--- config.mk ---
export PLATFORM = asap7
export DESIGN_NAME = next_pc_unit
export DESIGN_NICKNAME = d
export VERILOG_FILES = /design/src/rtl/npc_pkg.sv /design/src/rtl/npc_target_calc.sv /design/src/rtl/next_pc_unit.sv
export SDC_FILE = /design/constraint.sdc
export NUM_CORES = 1
export LEC_CHECK = 0
export ABC_AREA = 1
export BUFFER_PORTS_ARGS = -buffer_cell BUFx2_ASAP7_75t_R
export CORE_ASPECT_RATIO = 1.4
export CORE_MARGIN = 1.2
export CORE_UTILIZATION = 30
export CORNER = BC
export DETAILED_ROUTE_END_ITERATION = 7
export HOLD_SLACK_MARGIN = 12.0
export PLACE_DENSITY_LB_ADDON = 0.2
export SLEW_MARGIN = 20
export SYNTH_ARGS = -nofsm -noshare
export SYNTH_HDL_FRONTEND = slang
export SYNTH_SLANG_ARGS = --single-unit
--- constraint.sdc ---
# times in ps, capacitances in fF
create_clock -name clk -period 435 [get_ports clk]
set_input_delay 43.5 -clock clk [delete_from_list [all_inputs] [get_ports clk]]
set_output_delay 43.5 -clock clk [all_outputs]
set_load 1 [all_outputs]
--- src/rtl/npc_pkg.sv ---
// Shared encodings for the next-PC unit: redirect modes, controller states, PC step.
package npc_pkg;

  localparam logic [1:0] NPC_NONE = 2'd0;
  localparam logic [1:0] NPC_BR   = 2'd1;
  localparam logic [1:0] NPC_J    = 2'd2;
  localparam logic [1:0] NPC_JR   = 2'd3;

  localparam int PC_STEP = 4;

  typedef enum logic {
    IDLE = 1'b0,
    PEND = 1'b1
  } npc_state_e;

endpackage

--- src/rtl/npc_target_calc.sv ---
// Combinational redirect target and request decode for the next-PC unit.
module npc_target_calc
  import npc_pkg::*;
#(
  parameter int ADDR_W = 32,
  parameter int JIMM_W = 26,
  parameter int BIMM_W = 16
) (
  input  logic [ADDR_W-1:0] src_pc,
  input  logic [BIMM_W-1:0] bimm,
  input  logic [JIMM_W-1:0] jimm,
  input  logic [ADDR_W-1:0] jr_addr,
  input  logic [1:0]        redir_mode,
  input  logic              br_taken,
  output logic [ADDR_W-1:0] target,
  output logic              req
);

  logic        [ADDR_W-1:0] src_pc4;
  logic signed [BIMM_W-1:0] bimm_s;
  logic signed [ADDR_W-1:0] br_off;
  logic        [ADDR_W-1:0] br_target;
  logic        [ADDR_W-1:0] j_target;

  assign src_pc4   = src_pc + ADDR_W'(PC_STEP);
  assign bimm_s    = bimm;
  // Word offset: sign-extend to full width, then scale to bytes.
  assign br_off    = ADDR_W'(bimm_s) <<< 2;
  assign br_target = src_pc4 + $unsigned(br_off);
  assign j_target  = {src_pc4[ADDR_W-1:JIMM_W+2], jimm, 2'b00};

  always_comb begin
    target = src_pc4;
    req    = 1'b0;
    case (redir_mode)
      NPC_BR: begin
        target = br_target;
        req    = br_taken;
      end
      NPC_J: begin
        target = j_target;
        req    = 1'b1;
      end
      NPC_JR: begin
        target = jr_addr;
        req    = 1'b1;
      end
      default: begin
        target = src_pc4;
        req    = 1'b0;
      end
    endcase
  end

endmodule

--- src/rtl/next_pc_unit.sv ---
// Registered fetch PC: sequential advance, redirects, stall hold with one-deep
// redirect buffer, and misaligned-target flagging.
module next_pc_unit
  import npc_pkg::*;
#(
  parameter int                ADDR_W       = 32,
  parameter int                JIMM_W       = 26,
  parameter int                BIMM_W       = 16,
  parameter logic [ADDR_W-1:0] RESET_VECTOR = '0
) (
  input  logic              clk,
  input  logic              rst_n,
  input  logic              stall,
  input  logic [1:0]        redir_mode,
  input  logic              br_taken,
  input  logic [ADDR_W-1:0] src_pc,
  input  logic [BIMM_W-1:0] bimm,
  input  logic [JIMM_W-1:0] jimm,
  input  logic [ADDR_W-1:0] jr_addr,
  output logic [ADDR_W-1:0] pc,
  output logic [ADDR_W-1:0] pc_plus4,
  output logic              redir_taken,
  output logic              pend_valid,
  output logic              misalign_err
);

  function automatic logic [ADDR_W-1:0] word_align(input logic [ADDR_W-1:0] a);
    return {a[ADDR_W-1:2], 2'b00};
  endfunction

  npc_state_e        state, state_nxt;
  logic [ADDR_W-1:0] pend_tgt, pend_tgt_nxt;
  logic [ADDR_W-1:0] pc_nxt;
  logic [ADDR_W-1:0] live_tgt;
  logic [ADDR_W-1:0] load_tgt;
  logic              live_req;
  logic              load;

  npc_target_calc #(
    .ADDR_W(ADDR_W),
    .JIMM_W(JIMM_W),
    .BIMM_W(BIMM_W)
  ) u_target_calc (
    .src_pc    (src_pc),
    .bimm      (bimm),
    .jimm      (jimm),
    .jr_addr   (jr_addr),
    .redir_mode(redir_mode),
    .br_taken  (br_taken),
    .target    (live_tgt),
    .req       (live_req)
  );

  assign pc_plus4   = pc + ADDR_W'(PC_STEP);
  assign pend_valid = (state == PEND);

  always_comb begin
    state_nxt    = state;
    pend_tgt_nxt = pend_tgt;
    pc_nxt       = pc;
    load         = 1'b0;
    load_tgt     = live_tgt;
    case (state)
      IDLE: begin
        if (stall) begin
          if (live_req) begin
            pend_tgt_nxt = live_tgt;
            state_nxt    = PEND;
          end
        end else if (live_req) begin
          load = 1'b1;
        end else begin
          pc_nxt = pc_plus4;
        end
      end
      PEND: begin
        if (stall) begin
          if (live_req) pend_tgt_nxt = live_tgt;
        end else begin
          // A fresh request from the same slot supersedes the buffered one.
          load      = 1'b1;
          load_tgt  = live_req ? live_tgt : pend_tgt;
          state_nxt = IDLE;
        end
      end
      default: state_nxt = IDLE;
    endcase
    if (load) pc_nxt = word_align(load_tgt);
  end

  always_ff @(posedge clk or negedge rst_n) begin
    if (!rst_n) begin
      state        <= IDLE;
      pc           <= RESET_VECTOR;
      pend_tgt     <= '0;
      redir_taken  <= 1'b0;
      misalign_err <= 1'b0;
    end else begin
      state        <= state_nxt;
      pc           <= pc_nxt;
      pend_tgt     <= pend_tgt_nxt;
      redir_taken  <= load;
      misalign_err <= load && (load_tgt[1:0] != 2'b00);
    end
  end

endmodule
--- asap7_excerpts/config.mk ---
# Some lines of asap7/config.mk
# A value set with ?= is a default, which the design's own settings replace.
export DONT_USE_CELLS          = *x1p*_ASAP7* *xp*_ASAP7*
export DONT_USE_CELLS          += SDF* ICG*
export IO_PLACER_H             ?= M4
export IO_PLACER_V             ?= M5
export PLACE_DENSITY ?= 0.60
export MIN_ROUTING_LAYER       ?= M2
export MIN_CLK_ROUTING_LAYER   ?= M4
export MAX_ROUTING_LAYER       ?= M7
--- asap7_excerpts/tech.lef ---
# Some lines of asap7/lef/asap7_tech_1x_201209.lef
LAYER M2
  TYPE ROUTING ;
  DIRECTION HORIZONTAL ;
  WIDTH 0.018 ;
  PITCH 0.045 0.036 ;
END M2
LAYER M3
  TYPE ROUTING ;
  DIRECTION VERTICAL ;
  PITCH 0.036 ;
  WIDTH 0.018 ;
END M3
LAYER M4
  TYPE ROUTING ;
  DIRECTION HORIZONTAL ;
  PITCH 0.048 ;
  WIDTH 0.024 ;
END M4
LAYER M5
  TYPE ROUTING ;
  DIRECTION VERTICAL ;
  PITCH 0.048 ;
  WIDTH 0.024 ;
END M5
LAYER M6
  TYPE ROUTING ;
  DIRECTION HORIZONTAL ;
  PITCH 0.064 ;
  WIDTH 0.032 ;
END M6
LAYER M7
  TYPE ROUTING ;
  DIRECTION VERTICAL ;
  PITCH 0.064 ;
  WIDTH 0.032 ;
  TYPE ROUTING ;
  DIRECTION VERTICAL ;
END M7
# Some lines of asap7/lef/asap7sc7p5t_28_R_1x_220121a.lef
SITE asap7sc7p5t
  CLASS CORE ;
  SIZE 0.054 BY 0.270 ;
END asap7sc7p5t
--- asap7_excerpts/setRC.tcl ---
# Some lines of asap7/setRC.tcl
# kohm/um and fF/um, for estimates until the routed wires are extracted.
set_layer_rc -layer M2 -resistance 4.62311E-02 -capacitance 1.84542E-01
set_layer_rc -layer M3 -resistance 3.63251E-02 -capacitance 1.53955E-01
set_layer_rc -layer M4 -resistance 2.03083E-02 -capacitance 1.89434E-01
set_layer_rc -layer M5 -resistance 1.93005E-02 -capacitance 1.71593E-01
set_layer_rc -layer M6 -resistance 1.18619E-02 -capacitance 1.76146E-01
set_layer_rc -layer M7 -resistance 1.25311E-02 -capacitance 1.47030E-01
set_wire_rc -signal -resistance 3.23151E-02 -capacitance 1.73323E-01
set_wire_rc -clock -resistance 5.13971E-02 -capacitance 1.44549E-01
--- asap7_excerpts/cells.lib ---
/* An excerpt, not the whole library; the values are those that the flow read. It holds, for a
   selection of cell families, the type with the most total area after synthesis of the first run.
   Some cells of the worst setup path after layout of the first run are included. Delay tables are
   given for some arcs of that path, cut to the rows and columns near its slews and loads. Further
   tables are examples, with their first few index points only. Units and nominal conditions, the
   same in each file, are given once. Everything else is left out. */
/* asap7/lib/NLDM/asap7sc7p5t_INVBUF_RVT_FF_nldm_220122.lib.gz */
library (asap7sc7p5t_INVBUF_RVT_FF_nldm_211120) {
  delay_model : table_lookup;
  capacitive_load_unit (1,ff);
  leakage_power_unit : "1pW";
  time_unit : "1ps";
  voltage_unit : "1V";
  nom_temperature : 0;
  nom_voltage : 0.77;
  operating_conditions (PVT_0P77V_0C) {
    process : 1;
    temperature : 0;
    voltage : 0.77;
  }
  lu_table_template (delay_template_7x7_x1) {
    variable_1 : input_net_transition;
    variable_2 : total_output_net_capacitance;
  }
  cell (BUFx2_ASAP7_75t_R) {
    area : 0.0729;
    pin (Y) {
      direction : output;
      function : "A";
      max_capacitance : 92.16;
      timing () {
        related_pin : "A";
        timing_sense : positive_unate;
        timing_type : combinational;
        cell_rise (delay_template_7x7_x1) {
          index_1 ("5, 10, 20");
          index_2 ("1.44, 2.88");
          values ( \
            "12.833, 15.1458", \
            "14.375, 16.6819", \
            "17.1077, 19.4002" \
          );
        }
      }
    }
    pin (A) {
      direction : input;
      capacitance : 0.577042;
    }
  }
}
/* asap7/lib/NLDM/asap7sc7p5t_SIMPLE_RVT_FF_nldm_211120.lib.gz */
library (asap7sc7p5t_SIMPLE_RVT_FF_nldm_250407) {
  lu_table_template (delay_template_7x7) {
    variable_1 : input_net_transition;
    variable_2 : total_output_net_capacitance;
  }
  cell (AND2x4_ASAP7_75t_R) {
    area : 0.1458;
    pin (Y) {
      direction : output;
      function : "(A * B)";
      max_capacitance : 184.32;
      timing () {
        related_pin : "A";
        timing_sense : positive_unate;
        timing_type : combinational;
        cell_fall (delay_template_7x7) {
          index_1 ("20, 40, 80");
          index_2 ("2.88, 5.76");
          values ( \
            "19.2737, 21.5035", \
            "24.3851, 26.717", \
            "31.6507, 34.1595" \
          );
        }
      }
    }
    pin (A) {
      direction : input;
      capacitance : 1.12829;
    }
    pin (B) {
      direction : input;
      capacitance : 1.0873;
    }
  }
  cell (NAND2x1_ASAP7_75t_R) {
    area : 0.08748;
    cell_leakage_power : 73.0228;
    leakage_power () {
      value : 73.0228;
    }
    pin (Y) {
      direction : output;
      function : "(!A) + (!B)";
      max_capacitance : 46.08;
      timing () {
        related_pin : "B";
        timing_sense : negative_unate;
        timing_type : combinational;
        cell_rise (delay_template_7x7) {
          index_1 ("5, 10, 20");
          index_2 ("0.72, 1.44, 2.88");
          values ( \
            "6.22961, 8.31209, 12.2772", \
            "7.80387, 9.91639, 13.8902", \
            "10.0462, 12.84, 17.2648" \
          );
        }
      }
    }
    pin (A) {
      direction : input;
      capacitance : 1.07898;
    }
    pin (B) {
      direction : input;
      capacitance : 1.08055;
    }
  }
  cell (NOR2x1_ASAP7_75t_R) {
    area : 0.08748;
    cell_leakage_power : 45.8729;
    leakage_power () {
      value : 45.8729;
    }
    pin (Y) {
      direction : output;
      function : "(!A * !B)";
      max_capacitance : 46.08;
    }
    pin (A) {
      direction : input;
      capacitance : 1.08944;
    }
    pin (B) {
      direction : input;
      capacitance : 1.10419;
    }
  }
  cell (NOR2x2_ASAP7_75t_R) {
    area : 0.1458;
    pin (Y) {
      direction : output;
      function : "(!A * !B)";
      max_capacitance : 92.16;
      timing () {
        related_pin : "B";
        timing_sense : negative_unate;
        timing_type : combinational;
        cell_fall (delay_template_7x7) {
          index_1 ("10, 20, 40");
          index_2 ("5.76, 11.52");
          values ( \
            "12.7118, 19.545", \
            "15.7468, 22.679", \
            "20.1329, 28.7236" \
          );
        }
      }
    }
    pin (A) {
      direction : input;
      capacitance : 2.10831;
    }
    pin (B) {
      direction : input;
      capacitance : 2.22658;
    }
  }
}
/* asap7/lib/NLDM/asap7sc7p5t_SEQ_RVT_FF_nldm_220123.lib */
library (asap7sc7p5t_SEQ_RVT_FF_nldm_220123) {
  lu_table_template (delay_template_7x7) {
    variable_1 : input_net_transition;
    variable_2 : total_output_net_capacitance;
  }
  power_lut_template (passive_power_template_7x1) {
    variable_1 : input_transition_time;
  }
  cell (DFFASRHQNx1_ASAP7_75t_R) {
    area : 0.37908;
    leakage_power () {
      value : 190.671;
    }
    pin (QN) {
      direction : output;
      function : "IQN";
      max_capacitance : 46.08;
      timing () {
        related_pin : "CLK";
        timing_sense : non_unate;
        timing_type : rising_edge;
        cell_rise (delay_template_7x7) {
          index_1 ("10, 20");
          index_2 ("2.88, 5.76");
          values ( \
            "47.8334, 57.5094", \
            "50.5411, 60.2201" \
          );
        }
      }
    }
    pin (CLK) {
      direction : input;
      capacitance : 0.503152;
      internal_power () {
        when : "(!D * !RESETN * !SETN * !QN)";
        rise_power (passive_power_template_7x1) {
          index_1 ("5, 10");
          values ( \
            "0.3345, 0.32966" \
          );
        }
      }
    }
    pin (D) {
      direction : input;
      capacitance : 0.623429;
    }
    pin (RESETN) {
      direction : input;
      capacitance : 0.802909;
    }
    pin (SETN) {
      direction : input;
      capacitance : 1.16446;
    }
    ff (IQN,IQNN) {
      clear : "!SETN";
      clocked_on : "CLK";
      next_state : "!D";
      preset : "!RESETN";
    }
  }
}
# Word-level counts from Yosys, hierarchy flattened
# Index checks and enable logic that the tools add are counted.
word_totals:
  output_inout_bits: 67
  ff_bits: 67
  word_cells: 36
classes:
  muxes: 17
  n_reduce_logical: 4
  addsub: 3
  eq_ne: 6
  n_bitwise: 1
op_table:
  columns: ["operator", "n"]
  rows:
  - ["32-bit two-way mux", 8]
  - ["32-bit one-hot mux with 3 select lines", 1]
  - ["32-bit by 3-bit adder with 32-bit output, second input constant", 2]
  - ["32-bit adder", 1]
  - ["2-bit by 1-bit != test with 1-bit output, second input constant", 3]
  - ["1-bit one-hot mux with 2 select lines", 3]
  - ["1-bit two-way mux", 5]
  - ["2-bit equality test, second input constant", 2]
  - ["3-bit AND reduction", 1]
  - ["2-bit by 1-bit equality test with 1-bit output, second input constant", 1]
  - ["2-bit nonzero test", 1]
  - ["2-bit OR reduction", 1]
  - ["1-bit logical AND", 1]
  - ["1-bit inverter", 1]

# Depth between registers and ports, before layout
# Gate-level depths: netlist of the first run.
depth:
  depth_word: 8
  depth_mapped: 19
  depth_no_buf: 19

# Cells and area by module
# Synthesis of the first run repeated with hierarchy kept, for this count alone.
unflattened:
  hier_cells: 1103
  area_unflattened_um2: 128.071
by_module_without_submodules:
  columns: ["mod", "cells_each", "instances", "seq_area_each_um2", "area_per_inst_um2"]
  rows:
  - ["next_pc_unit", 490, 1, 24.640, 64.035]
  - ["npc_target_calc", 613, 1, 0.000, 64.035]

# Worst setup path before layout of the first run
# Ideal clock, no wire load.
synth_timing:
  path_kind: "register to output"
  start: "register pc[2]"
  end: "output pc_plus4[30]"
  slack_ps: 73.4
  arrival_ps: 318.1
  n_path_buf: 0
  path_stages_with_launch: 18
  path_cell_list: "DFFASRHQNx1 > NOR2x1 > AND2x2 > NAND2x1 > NOR2x1 > NAND2x1 > NOR2x1 > NAND2x1 > NOR2x1 > NAND2x1 > NOR2x1 > NAND2x1 > NOR2x2 > AND2x2 > NAND2x2 > NOR2x1 > NAND2x1 > XOR2x2"
synth_between:
  elab_chain_len: 1
synth_rtl:
  columns: ["element", "line", "rtl"]
  rows:
  - ["start, declared", "next_pc_unit.sv:20", "output logic [ADDR_W-1:0] pc,"]
  - ["start signal, assigned", "next_pc_unit.sv:100", "pc <= pc_nxt;"]
  - ["32-bit by 3-bit adder with 32-bit output", "next_pc_unit.sv:54", "assign pc_plus4 = pc + ADDR_W'(PC_STEP);"]
  - ["end, declared", "next_pc_unit.sv:21", "output logic [ADDR_W-1:0] pc_plus4,"]
# Every way passes these cells.

# Worst setup path after layout of the first run
layout_timing:
  start: "register pc[3]"
  end: "output pc_plus4[30]"
# Same word-level chain as after synthesis.

# The excerpt's cells in the synthesized netlist of the first run
synth_cells_by_type:
  columns: ["lib_cell", "n", "total_area_um2"]
  rows:
  - ["DFFASRHQNx1", 65, 24.640]
  - ["NOR2x1", 136, 11.897]
  - ["NAND2x1", 131, 11.460]
  - ["BUFx2", 37, 2.697]
  - ["NOR2x2", 7, 1.021]
  - ["types not in the excerpt (32)", 721, 72.215]
  - ["all cells", 1097, 123.930]

# Cell delays on the worst setup path of the routed design of the first run
# Extracted parasitics: loads include the wires, and delays are computed at the effective capacitance, not at the whole load.
layout_launch:
  path_kind: "register to output"
  launch_clk_at_ps: 40.6
layout_path_arcs:
  columns: ["lib_cell", "arc", "edges", "input_wire_delay_ps", "in_slew_ps", "fanout", "output_load_fF", "arc_delay_ps"]
  rows:
  - ["DFFASRHQNx1", "CLK to QN", "rise to rise", 0.0, 10.8, 3, 2.90, 47.9]
  - ["NOR2x1", "B to Y", "rise to fall", 0.4, 27.8, 2, 1.67, 13.3]
  - ["AND2x2", "A to Y", "fall to fall", 0.1, 15.4, 2, 2.26, 19.5]
  - ["NAND2x1", "B to Y", "fall to rise", 0.2, 9.5, 2, 2.19, 11.7]
  - ["NOR2x1", "B to Y", "rise to fall", 0.2, 20.4, 2, 2.25, 13.8]
  - ["NAND2x1", "B to Y", "fall to rise", 0.2, 19.6, 2, 2.15, 14.8]
  - ["NOR2x1", "B to Y", "rise to fall", 0.2, 20.1, 2, 2.21, 13.6]
  - ["NAND2x1", "A to Y", "fall to rise", 0.2, 19.4, 3, 2.81, 18.3]
  - ["NOR2x1", "B to Y", "rise to fall", 0.2, 23.5, 2, 2.33, 14.6]
  - ["NAND2x1", "B to Y", "fall to rise", 0.2, 17.6, 2, 2.30, 14.6]
  - ["NOR2x1", "B to Y", "rise to fall", 0.2, 20.7, 2, 2.89, 15.7]
  - ["NAND2x2", "A to Y", "fall to rise", 0.2, 22.7, 3, 3.96, 16.8]
  - ["NOR2x2", "B to Y", "rise to fall", 0.5, 19.9, 5, 5.85, 15.5]
  - ["AND2x4", "A to Y", "fall to fall", 0.9, 20.8, 4, 4.87, 20.8]
  - ["NAND2x2", "B to Y", "fall to rise", 0.5, 10.4, 4, 3.63, 11.0]
  - ["NOR2x1", "B to Y", "rise to fall", 0.5, 17.7, 2, 2.27, 13.1]
  - ["NAND2x1", "B to Y", "fall to rise", 0.2, 17.1, 1, 1.09, 10.7]
  - ["XOR2x2", "A to Y", "rise to rise", 0.1, 13.8, 2, 1.94, 26.8]
  - ["BUFx2", "A to Y", "rise to rise", 0.1, 10.8, 1, 1.19, 14.2]
layout_path_end:
  arrival_ps: 372.3
  required_time_ps: 391.5
  slack_ps: 19.2

==> flow_summary.ini, run 1 <==
[drt]
m3_length_mm = 1.60
firstDrtPassIters = 4
dr.first_iter.drc_count = 128
m4_length_um = 193
viasPerCell = 6.44
vias = 9728
ant_nets = 0
drc = 0
drt_wl_total_mm = 3.30
post_drt_wl_per_cell_um = 2.19
wl_m2_mm = 1.38

[synth]
async_flop_share_pct = 100
yosys.area.top_type_share_pct = 19.9
yosysTopAreaCell = DFFASRHQNx1
ys.flop_type = DFFASRHQNx1
synth-seq-cells = 65
seq_area_frac_synth_pct = 19.9
synth_cells = 1097
synth_area_um2 = 124
synth-xor-area-share_pct = 8.85
synth_comb_area_leader = compound AO/OA/AOI/OAI gates
synth_compound_area_share_pct = 31.3
yosysUniqueCellTypes = 37
syn_avg_cell_area_um2 = 0.113
synth_adder_area_share_pct = 0.482
ys_warn_count = 1
synthSimpleGateAreaFrac_pct = 30.1
synthTopCellsByArea = DFFASRHQNx1 (20%), NOR2x1 (9.6%), NAND2x1 (9.2%)

[clock_network]
cts_root_buf = BUFx8
cts_sinks = 65
clkLatencyLatePin_ps = 41
cts.clk_slew.worst_paths_ps = 11
cts_buffer_depth = 2
tritoncts = built
cts_buffers = 9
htree_levels = 3

[power]
swShare_pct = 38.8
seqPwrFrac_pct = 26.6
clockPowerShare_pct = 22.7
p_total_mw = 1.01
p_comb_share_pct = 50.7
power.switching_uw = 393
p_leak_nw = 76.8
power.internal_uw = 621
ir_drop_uv = 2230
p_per_area_mw_per_mm2 = 6930

[worst_setup_path]
critPathRequiredTime_ps = 392
worstSetupStartpointType = flip-flop
cp_max_fo = 5
crit_type = flip-flop to output port
cp.arrival_ps = 372
cp-end-kind = output port

[sta]
period_minus_slack_ps = 416
clock.fmax_ghz = 2.41
fin_crit_sh_pct = 95.6
finalSetupViolations = 0
tns_ps = 0
worst_slew_pin_slew_ps = 150
rsz0062_at_grt = true
relSlewSlack_pct = 53.1
hold_viol = 0
skew_ps = 2.13
slew_viol_final = 0

[global_routing]
grt_pass1_vias = 9216
grt_max_degree = 66
grt.overflow.total = 0
grt.total_usage_pct = 7.69
grt_pass1_wl_mm = 5.03

[layout]
final_cell_mix = INVx1 (189), BUFx2 (177), NOR2x1 (136), NAND2x1 (130), OAI21x1 (87)
diodes = 0
design_area_um2 = 146
syn2layout_area_growth_pct = 18.1
layout-drive-gt1-share_pct = 27.9
final_cells = 1510
fin_nets = 1442
final_common_cell = INVx1

[placement]
gp_congestion = 0.582
place_inst = 1484
dp_hpwl_mm = 2.81
placed_cell_area_um2 = 142
numPortBuffers = 174

[die]
coreArea_um2 = 407
ios = 179
initial_core_util_pct = 30.5
die_area_um2 = 518
die_y_um = 26.4
dieWidth_um = 19.6
num_rows = 88

[hold_path]
min_path_type = primary input to async pin

[outcome]
status = completed

[job]
maxCapViolCount = 0
## worst paths after layout
kind,from,endpoint,slack (ps),cells past startpoint
setup / recovery,pc[3],pc_plus4[30],19,18
hold / removal,rst_n,pend_tgt[4],18,2
max in group asynchronous,rst_n,pend_tgt[30],332,4
min in group clk,jimm[10],pend_tgt[12],32,4
setup reg to reg,pc[3],pc[27],80,18
hold reg to reg,pc[12],pc[12],41,1
## final cells by class
class	instances	area, µm²
fillers	2197	260
multi-input cells	796	87.7
flip-flops and latches	65	24.6
repair buffers	193	14.7
inverters	195	8.62
well taps	176	5.13
tie cells	69	3.02
clock buffers	15	2.48
clock inverters	1	0.0729
## critical path: stages, from the launching register on
cell	delay, ps
DFFASRHQNx1	48
NOR2x1	13
AND2x2	19
NAND2x1	12
NOR2x1	14
NAND2x1	15
NOR2x1	14
NAND2x1	18
NOR2x1	15
NAND2x1	15
NOR2x1	16
NAND2x2	17
NOR2x2	15
AND2x4	21
NAND2x2	11
NOR2x1	13
NAND2x1	11
XOR2x2	27
BUFx2	14
## per-stage QoR
step / hold slack (ps) / utilization (%) / worst slack [ps]
after global placement: 39.8 / 35.0 / 43.2
after CTS: 29.8 / 35.7 / 0.584
after global routing: 19.1 / 36.0 / -0.718
after detailed placement: 40.3 / 35.0 / 40.2
final: 18.4 / 36.0 / 19.2
after floorplan: 26.6 / - / 73.4
## cells in the mapped netlist (26+ instances only)
| master | n |
|---|---|
| NAND3x1 | 26 |
| BUFx2 | 37 |
| DFFASRHQNx1 | 65 |
| OAI21x1 | 87 |
| AO21x1 | 85 |
| XOR2x2 | 61 |
| AND2x2 | 27 |
| NAND2x1 | 131 |
| INVx1 | 189 |
| AOI21x1 | 62 |
| AO22x1 | 32 |
| NOR2x1 | 136 |
| OA21x2 | 31 |
## timing repair
action / CTS / global route
endpoints found under the hold margin: 0 / 15
endpoints found under the setup margin: 2 / 3
hold buffers: 0 / 1
setup buffers: 1 / 6
resized for setup: 0 / 2
pin swaps: 0 / 2
cloned: 0 / 0
## power groups by stage
stage	sequential, mW	combinational (mW)	clock (mW)
2_1_floorplan	0.272	0.393	0
3_3_place_gp	0.275	0.511	0
3_5_place_dp	0.275	0.513	0
4_1_cts	0.271	0.515	0.235
5_1_grt	0.273	0.543	0.242
6_report	0.270	0.514	0.230
## registers in the layout (all words and copies together) (netlist names)
register,count
redir_taken,1
pc,30
misalign_err,1
pend_valid,1
pend_tgt,32
## per-layer routing
layer	GRT usage (%)	up-vias	part of all wire [%]
M7	0	-	0
M6	0	0	0
M3	15.4	375	48
M4	1.75	85	5.8
M1	-	3964	-
M5	2.75	2	4.0
M2	17.6	5302	42
## cells by family (layout without fill, tap and decap cells)
logic type                 Yosys count  in the layout
and+or+nand+nor                    381            381
AOI/OAI and AO/OA                  343            343
buffers and inverters              234            404
xor gates and xnor gates            68             68
DFF                                 65             65
adders and majority gates            4              4
other                                2             69
Note: power is estimated with default switching activity, not from simulation.
==> run 2: changes to the inputs <==
--- a/config.mk
+++ b/config.mk
@@ -6,9 +6,8 @@
 export NUM_CORES = 1
 export LEC_CHECK = 0
 export ABC_AREA = 1
+export ABC_CLOCK_PERIOD_IN_PS = 435
 export BUFFER_PORTS_ARGS = -buffer_cell BUFx2_ASAP7_75t_R
-export CORE_ASPECT_RATIO = 1.4
-export CORE_MARGIN = 1.2
 export CORE_UTILIZATION = 30
 export CORNER = BC
 export DETAILED_ROUTE_END_ITERATION = 7
==> flow_summary.ini, run 2 (synthesis results as in run 1) <==
[layout]
fin_nets = 1441
largest_register_ffs = 32
diodes = 0
regMostFlops = pend_tgt
largest_registers = pend_tgt: 32 flops, pc: 30 flops
multiInputGateArea_um2 = 87.7
final_common_cell = INVx1
final_cell_mix = INVx1 (189), BUFx2 (177), NOR2x1 (136), NAND2x1 (130), OAI21x1 (87)
fill_cells = 2177
register_area_um2 = 24.6
syn2layout_area_growth_pct = 16.9
layout-drive-gt1-share_pct = 27.8

[worst_setup_path]
worstSetupStartpointType = flip-flop
cp.arrival_ps = 374
cp-end-kind = output port
critPathRequiredTime_ps = 392
ff2ff_setup_slack_ps = 84
cp-startpoint = pc[3]
r2r-start = pc[3]
r2r-end = pc[27]
crit_type = flip-flop to output port
crit_end = pc_plus4[31]
r2r_cells = 18
cp_max_fo = 5

[drt]
firstDrtPassIters = 4
drc = 0
vias = 9777
viasPerCell = 6.60
drt_wl_total_mm = 3.29
ant_nets = 0
dr.first_iter.drc_count = 151
post_drt_wl_per_cell_um = 2.22

[sta]
skew_ps = 2.92
clock.fmax_ghz = 2.39
tns_ps = 0
relSlewSlack_pct = 54.5
finalSetupViolations = 0
period_minus_slack_ps = 418
rsz0062_at_grt = false
slew_viol_final = 0
fin_crit_sh_pct = 96.1
worst_slew_pin_slew_ps = 146
hold_viol = 0

[die]
coreArea_um2 = 405
ios = 179
die_y_um = 22.3
initial_core_util_pct = 30.6
num_rows = 74
die_area_um2 = 498
dieWidth_um = 22.3

[clock_network]
tritoncts = built
cts.clk_slew.worst_paths_ps = 17
cts_buffer_depth = 2
clkLatencyLatePin_ps = 47
cts_root_buf = BUFx4
htree_levels = 3
cts_buffers = 9
cts_sinks = 65

[job]
maxCapViolCount = 0

[outcome]
status = completed

[placement]
dp_hpwl_mm = 2.82
numPortBuffers = 174
gp_congestion = 0.536

[power]
ir_drop_uv = 1890
p_total_uw = 971
p_leak_nw = 75.9
p_per_area_mw_per_mm2 = 6700

[hold_path]
min_path_type = primary input to async pin

[global_routing]
grt_pass1_wl_mm = 5.02
grt.total_usage_pct = 7.96
grt_max_degree = 66
grt_pass1_vias = 9047
grt.overflow.total = 0
-- run 2: changes by cell type in the layout (fill, tap and decap cells not counted), sizes merged --
cell	delta
INV	+2
BUF	-3
-- run 2: routing by layer --
| layer | up-vias | global-route usage (%) | wire length, µm |
|---|---|---|---|
| M7 | - | 0 | 0 |
| M6 | 0 | 0 | 0 |
| M5 | 0 | 2.60 | 152 |
| M4 | 108 | 1.99 | 201 |
| M3 | 387 | 15.2 | 1500 |
| M2 | 5324 | 19.1 | 1440 |
| M1 | 3958 | - | - |
-- run 2: power by group --
group	leakage, nW	switching, mW	internal (mW)
clock	1.58	0.0843	0.102
combinational	66.9	0.281	0.235
sequential	7.50	0.0294	0.240
total	75.9	0.395	0.577
-- run 2: timing repair --
item                                    CTS  global route
gates resized for setup                   1             1
endpoints found under the setup margin    3             3
pin swaps                                 1             2
hold endpoints to repair                  0             8
setup buffers                             1             3
hold buffers                              0             2
-- run 2: how the worst min path moves through the flow --
| stage | startpoint | end | slack [ps] | depth (start not counted) |
|---|---|---|---|---|
| 2_1_floorplan | rst_n | misalign_err | 27 | 0 |
| 3_3_place_gp | pc[12] | pc[12] | 40 | 1 |
| 3_5_place_dp | pc[12] | pc[12] | 41 | 1 |
| 4_1_cts | jimm[12] | pend_tgt[14] | 25 | 3 |
| 5_1_grt | rst_n | pc[30] | 15 | 3 |
| 6_report | rst_n | pc[30] | 16 | 3 |
-- run 2: layout make-up --
type | count | area share (%)
tie | 69 | 2.08
inverter | 195 | 5.95
timing repair buffer | 192 | 10.1
clock inverter | 3 | 0.161
sequential | 65 | 17.0
tap | 148 | 2.98
clock buffer | 13 | 1.17
multi-input combinational | 796 | 60.5
-- run 2: critical path, cell delays in order (launching register included) --
cell,delay (ps)
DFFASRHQNx1,48
NOR2x1,13
AND2x2,19
NAND2x1,12
NOR2x1,14
NAND2x1,15
NOR2x1,14
NAND2x1,16
NOR2x1,13
NAND2x1,14
NOR2x1,16
NAND2x2,16
NOR2x2,16
NAND2x1,23
NOR2x1,21
NAND2x1,13
XOR2x2,27
BUFx2,14
-- run 2: metrics by stage --
stage / area (µm²) / util (%) / std cells / worst slack [ps] / hold WS (ps)
after floorplan: 127 / - / 1164 / 73.4 / 26.6
after global placement: 142 / 35.0 / 1457 / 45.3 / 39.9
after detailed placement: 142 / 35.0 / 1457 / 43.5 / 40.8
after CTS: 144 / 35.5 / 1474 / 1.81 / 24.5
after global routing: 145 / 35.8 / 1481 / 0.00536 / 14.7
final: 145 / 35.8 / 1481 / 17.1 / 16.4
==> run 3: changes to the inputs <==
--- a/config.mk
+++ b/config.mk
@@ -16,4 +16,6 @@
 export SLEW_MARGIN = 20
 export SYNTH_ARGS = -nofsm -noshare
 export SYNTH_HDL_FRONTEND = slang
+export SYNTH_HIERARCHICAL = 1
+export SYNTH_MINIMUM_KEEP_SIZE = 0
 export SYNTH_SLANG_ARGS = --single-unit
==> flow_summary.ini, run 3 <==
[layout]
layout-drive-gt1-share_pct = 33.3
final_common_cell = BUFx2
largest_registers = pend_tgt: 32 flops, pc: 30 flops
syn2layout_area_growth_pct = 14.8
final_util_pct = 34.7
fill_cells = 2247
diodes = 0
fin_nets = 1434
regMostFlops = pend_tgt
final_cell_mix = BUFx2 (178), NAND2x1 (154), INVx1 (151), NOR2x1 (137), OAI21x1 (71)
largest_register_ffs = 32

[synth]
seq_area_frac_synth_pct = 19.2
yosys.area.top_type_share_pct = 19.2
yosysTopAreaCell = DFFASRHQNx1
yosysMostFrequentCell = NAND2x1
ys_warn_count = 33
synthTopCellsByArea = DFFASRHQNx1 (19%), NAND2x1 (11%), NOR2x1 (9.4%)
async_flop_share_pct = 100
syn_avg_cell_area_um2 = 0.116
yosysUniqueCellTypes = 44
synth-seq-cells = 65
yosys-top-cells-count = NAND2x1 (154), INVx1 (151), NOR2x1 (137), OAI21x1 (71), DFFASRHQNx1 (65)
ys.flop_type = DFFASRHQNx1
synth_cells = 1103
synth_area_um2 = 128

[clock_network]
cts_buffers = 9
post_cts_resized = 0
cts.clk_slew.worst_paths_ps = 16
tritoncts = built
clkLatencyLatePin_ps = 46
cts_root_buf = BUFx4
htree_levels = 3
cts_buffer_depth = 2
cts_sinks = 65
cts_hold_buf = 0
cts_setup_buffers = 0

[die]
initial_core_util_pct = 30.3
num_rows = 76
die_area_um2 = 514
dieWidth_um = 22.7
coreArea_um2 = 423
die_y_um = 22.7
ios = 179

[global_routing]
grt.overflow.total = 0
grt_max_degree = 43
grt_pass1_wl_mm = 5.18
grt.total_usage_pct = 8.12
grt_pass1_vias = 9236

[drt]
viasPerCell = 6.71
drt_wl_total_mm = 3.48
drc = 0
vias = 9911
dr.first_iter.drc_count = 165
post_drt_wl_per_cell_um = 2.36
ant_nets = 0
firstDrtPassIters = 4

[sta]
worst_slew_pin_slew_ps = 156
skew_ps = 2.63
clock.fmax_ghz = 2.75
slew_viol_final = 0
fin_crit_sh_pct = 83.7
hold_viol = 0
relSlewSlack_pct = 51.2
tns_ps = 0
rsz0062_at_grt = false
period_minus_slack_ps = 364
finalSetupViolations = 0

[worst_setup_path]
path_common_cell = NAND2x2
cp-end-kind = flip-flop
crit_type = primary input to flip-flop
crit_buf_inv = 2
cp-startpoint = src_pc[2]
critPathRequiredTime_ps = 465
cpLargestDelayFamily = simple AND/OR/NAND/NOR gates
cp.arrival_ps = 394
ff2ff_setup_slack_ps = 221
r2r_cells = 4
max_stage_delay_ps = 32
worstSetupStartpointType = primary input
r2r-end = pc[15]
r2r-start = pend_valid
crit_chain = BUFx2 > NAND2x2 > NOR2x2 > NAND2x2 > NOR2x2 > XOR2x2 > NAND2x2 > NAND2x2 > INVx2 > NAND2x2 > NOR2x1 > NAND2x1 > NOR2x1 > NAND2x1 > AND3x1 > NOR2x1 > OAI21x1 > AND2x2 > NOR2x1 > AO21x1 > OA21x2 > OAI21x1
cp_slowest_cell = XOR2x2
cp_max_fo = 6

[power]
p_per_area_mw_per_mm2 = 6450
ir_drop_uv = 1700
p_leak_nw = 79.9

[outcome]
status = completed

[hold_path]
min_path_type = primary input to async pin

[job]
maxCapViolCount = 0

[placement]
gp_congestion = 0.577
numPortBuffers = 174
dp_hpwl_mm = 2.99
## run 3: cells by family (layout without fill, tap and decap cells)
logic type	after synthesis	in the layout	synth area share, %
simple gates	454	454	35.2
compound gates	290	290	26.5
buf+inv	207	361	8.39
xor+xnor	79	79	10.0
flops	65	65	19.2
fa+ha+maj	6	6	0.672
other cells	2	69	0.0683
## run 3: cell type report
cell class	instances	area (µm²)	area share, %
tie	69	3.02	2.05
inverter	165	7.48	5.09
multi-input combinational	829	92.6	63.0
sequential	65	24.6	16.8
tap	152	4.43	3.02
timing repair buffer	182	13.4	9.11
clock buffer	14	1.44	0.982
## run 3: worst reg2reg max path: cells and delay by family, from the launching register on
kind                   cells  stage delay [ps]
and+or+nand+nor            1               58
buffers and inverters      1               57
AOI/OAI and AO/OA          2               40
DFF                        1               46
## run 3: report_power, final
part | leakage [nW] | internal, mW | switching (mW) | total [mW]
combinational | 71.3 | 0.239 | 0.275 | 0.514
sequential | 7.58 | 0.237 | 0.0442 | 0.281
clock | 1.09 | 0.0763 | 0.0762 | 0.153
total | 79.9 | 0.552 | 0.395 | 0.947
## run 3: worst max-delay path by stage
stage	end	cells past startpoint	slack [ps]
after CTS	pc[31]	22	73
after global placement	pc[31]	22	28
after detailed placement	pc[31]	22	24
final	pc[31]	22	71
after global routing	pc[31]	22	56
after floorplan	pc[31]	21	71
## run 3: metal layers
metal  share of wire, %  wire (µm)  vias to the layer above  track usage, %
M5                  2.8         99                        0            1.73
M2                   44       1520                     5443            20.2
M4                  6.5        226                      101            1.73
M1                    -          -                     3935               -
M3                   47       1630                      432            15.8
M6                    0          0                        0               0
M7                    0          0                        -               0
## run 3: metrics by stage
step	hold slack (ps)	setup slack, ps	cells	total power, mW	instance area [µm²]
after floorplan	26.6	70.5	1170	0.680	131
after global placement	46.7	27.7	1462	0.803	146
after detailed placement	46.6	24.0	1462	0.804	146
after CTS	23.2	72.9	1476	0.955	147
after global routing	20.0	55.9	1476	0.988	147
final	16.4	71.0	1476	0.947	147
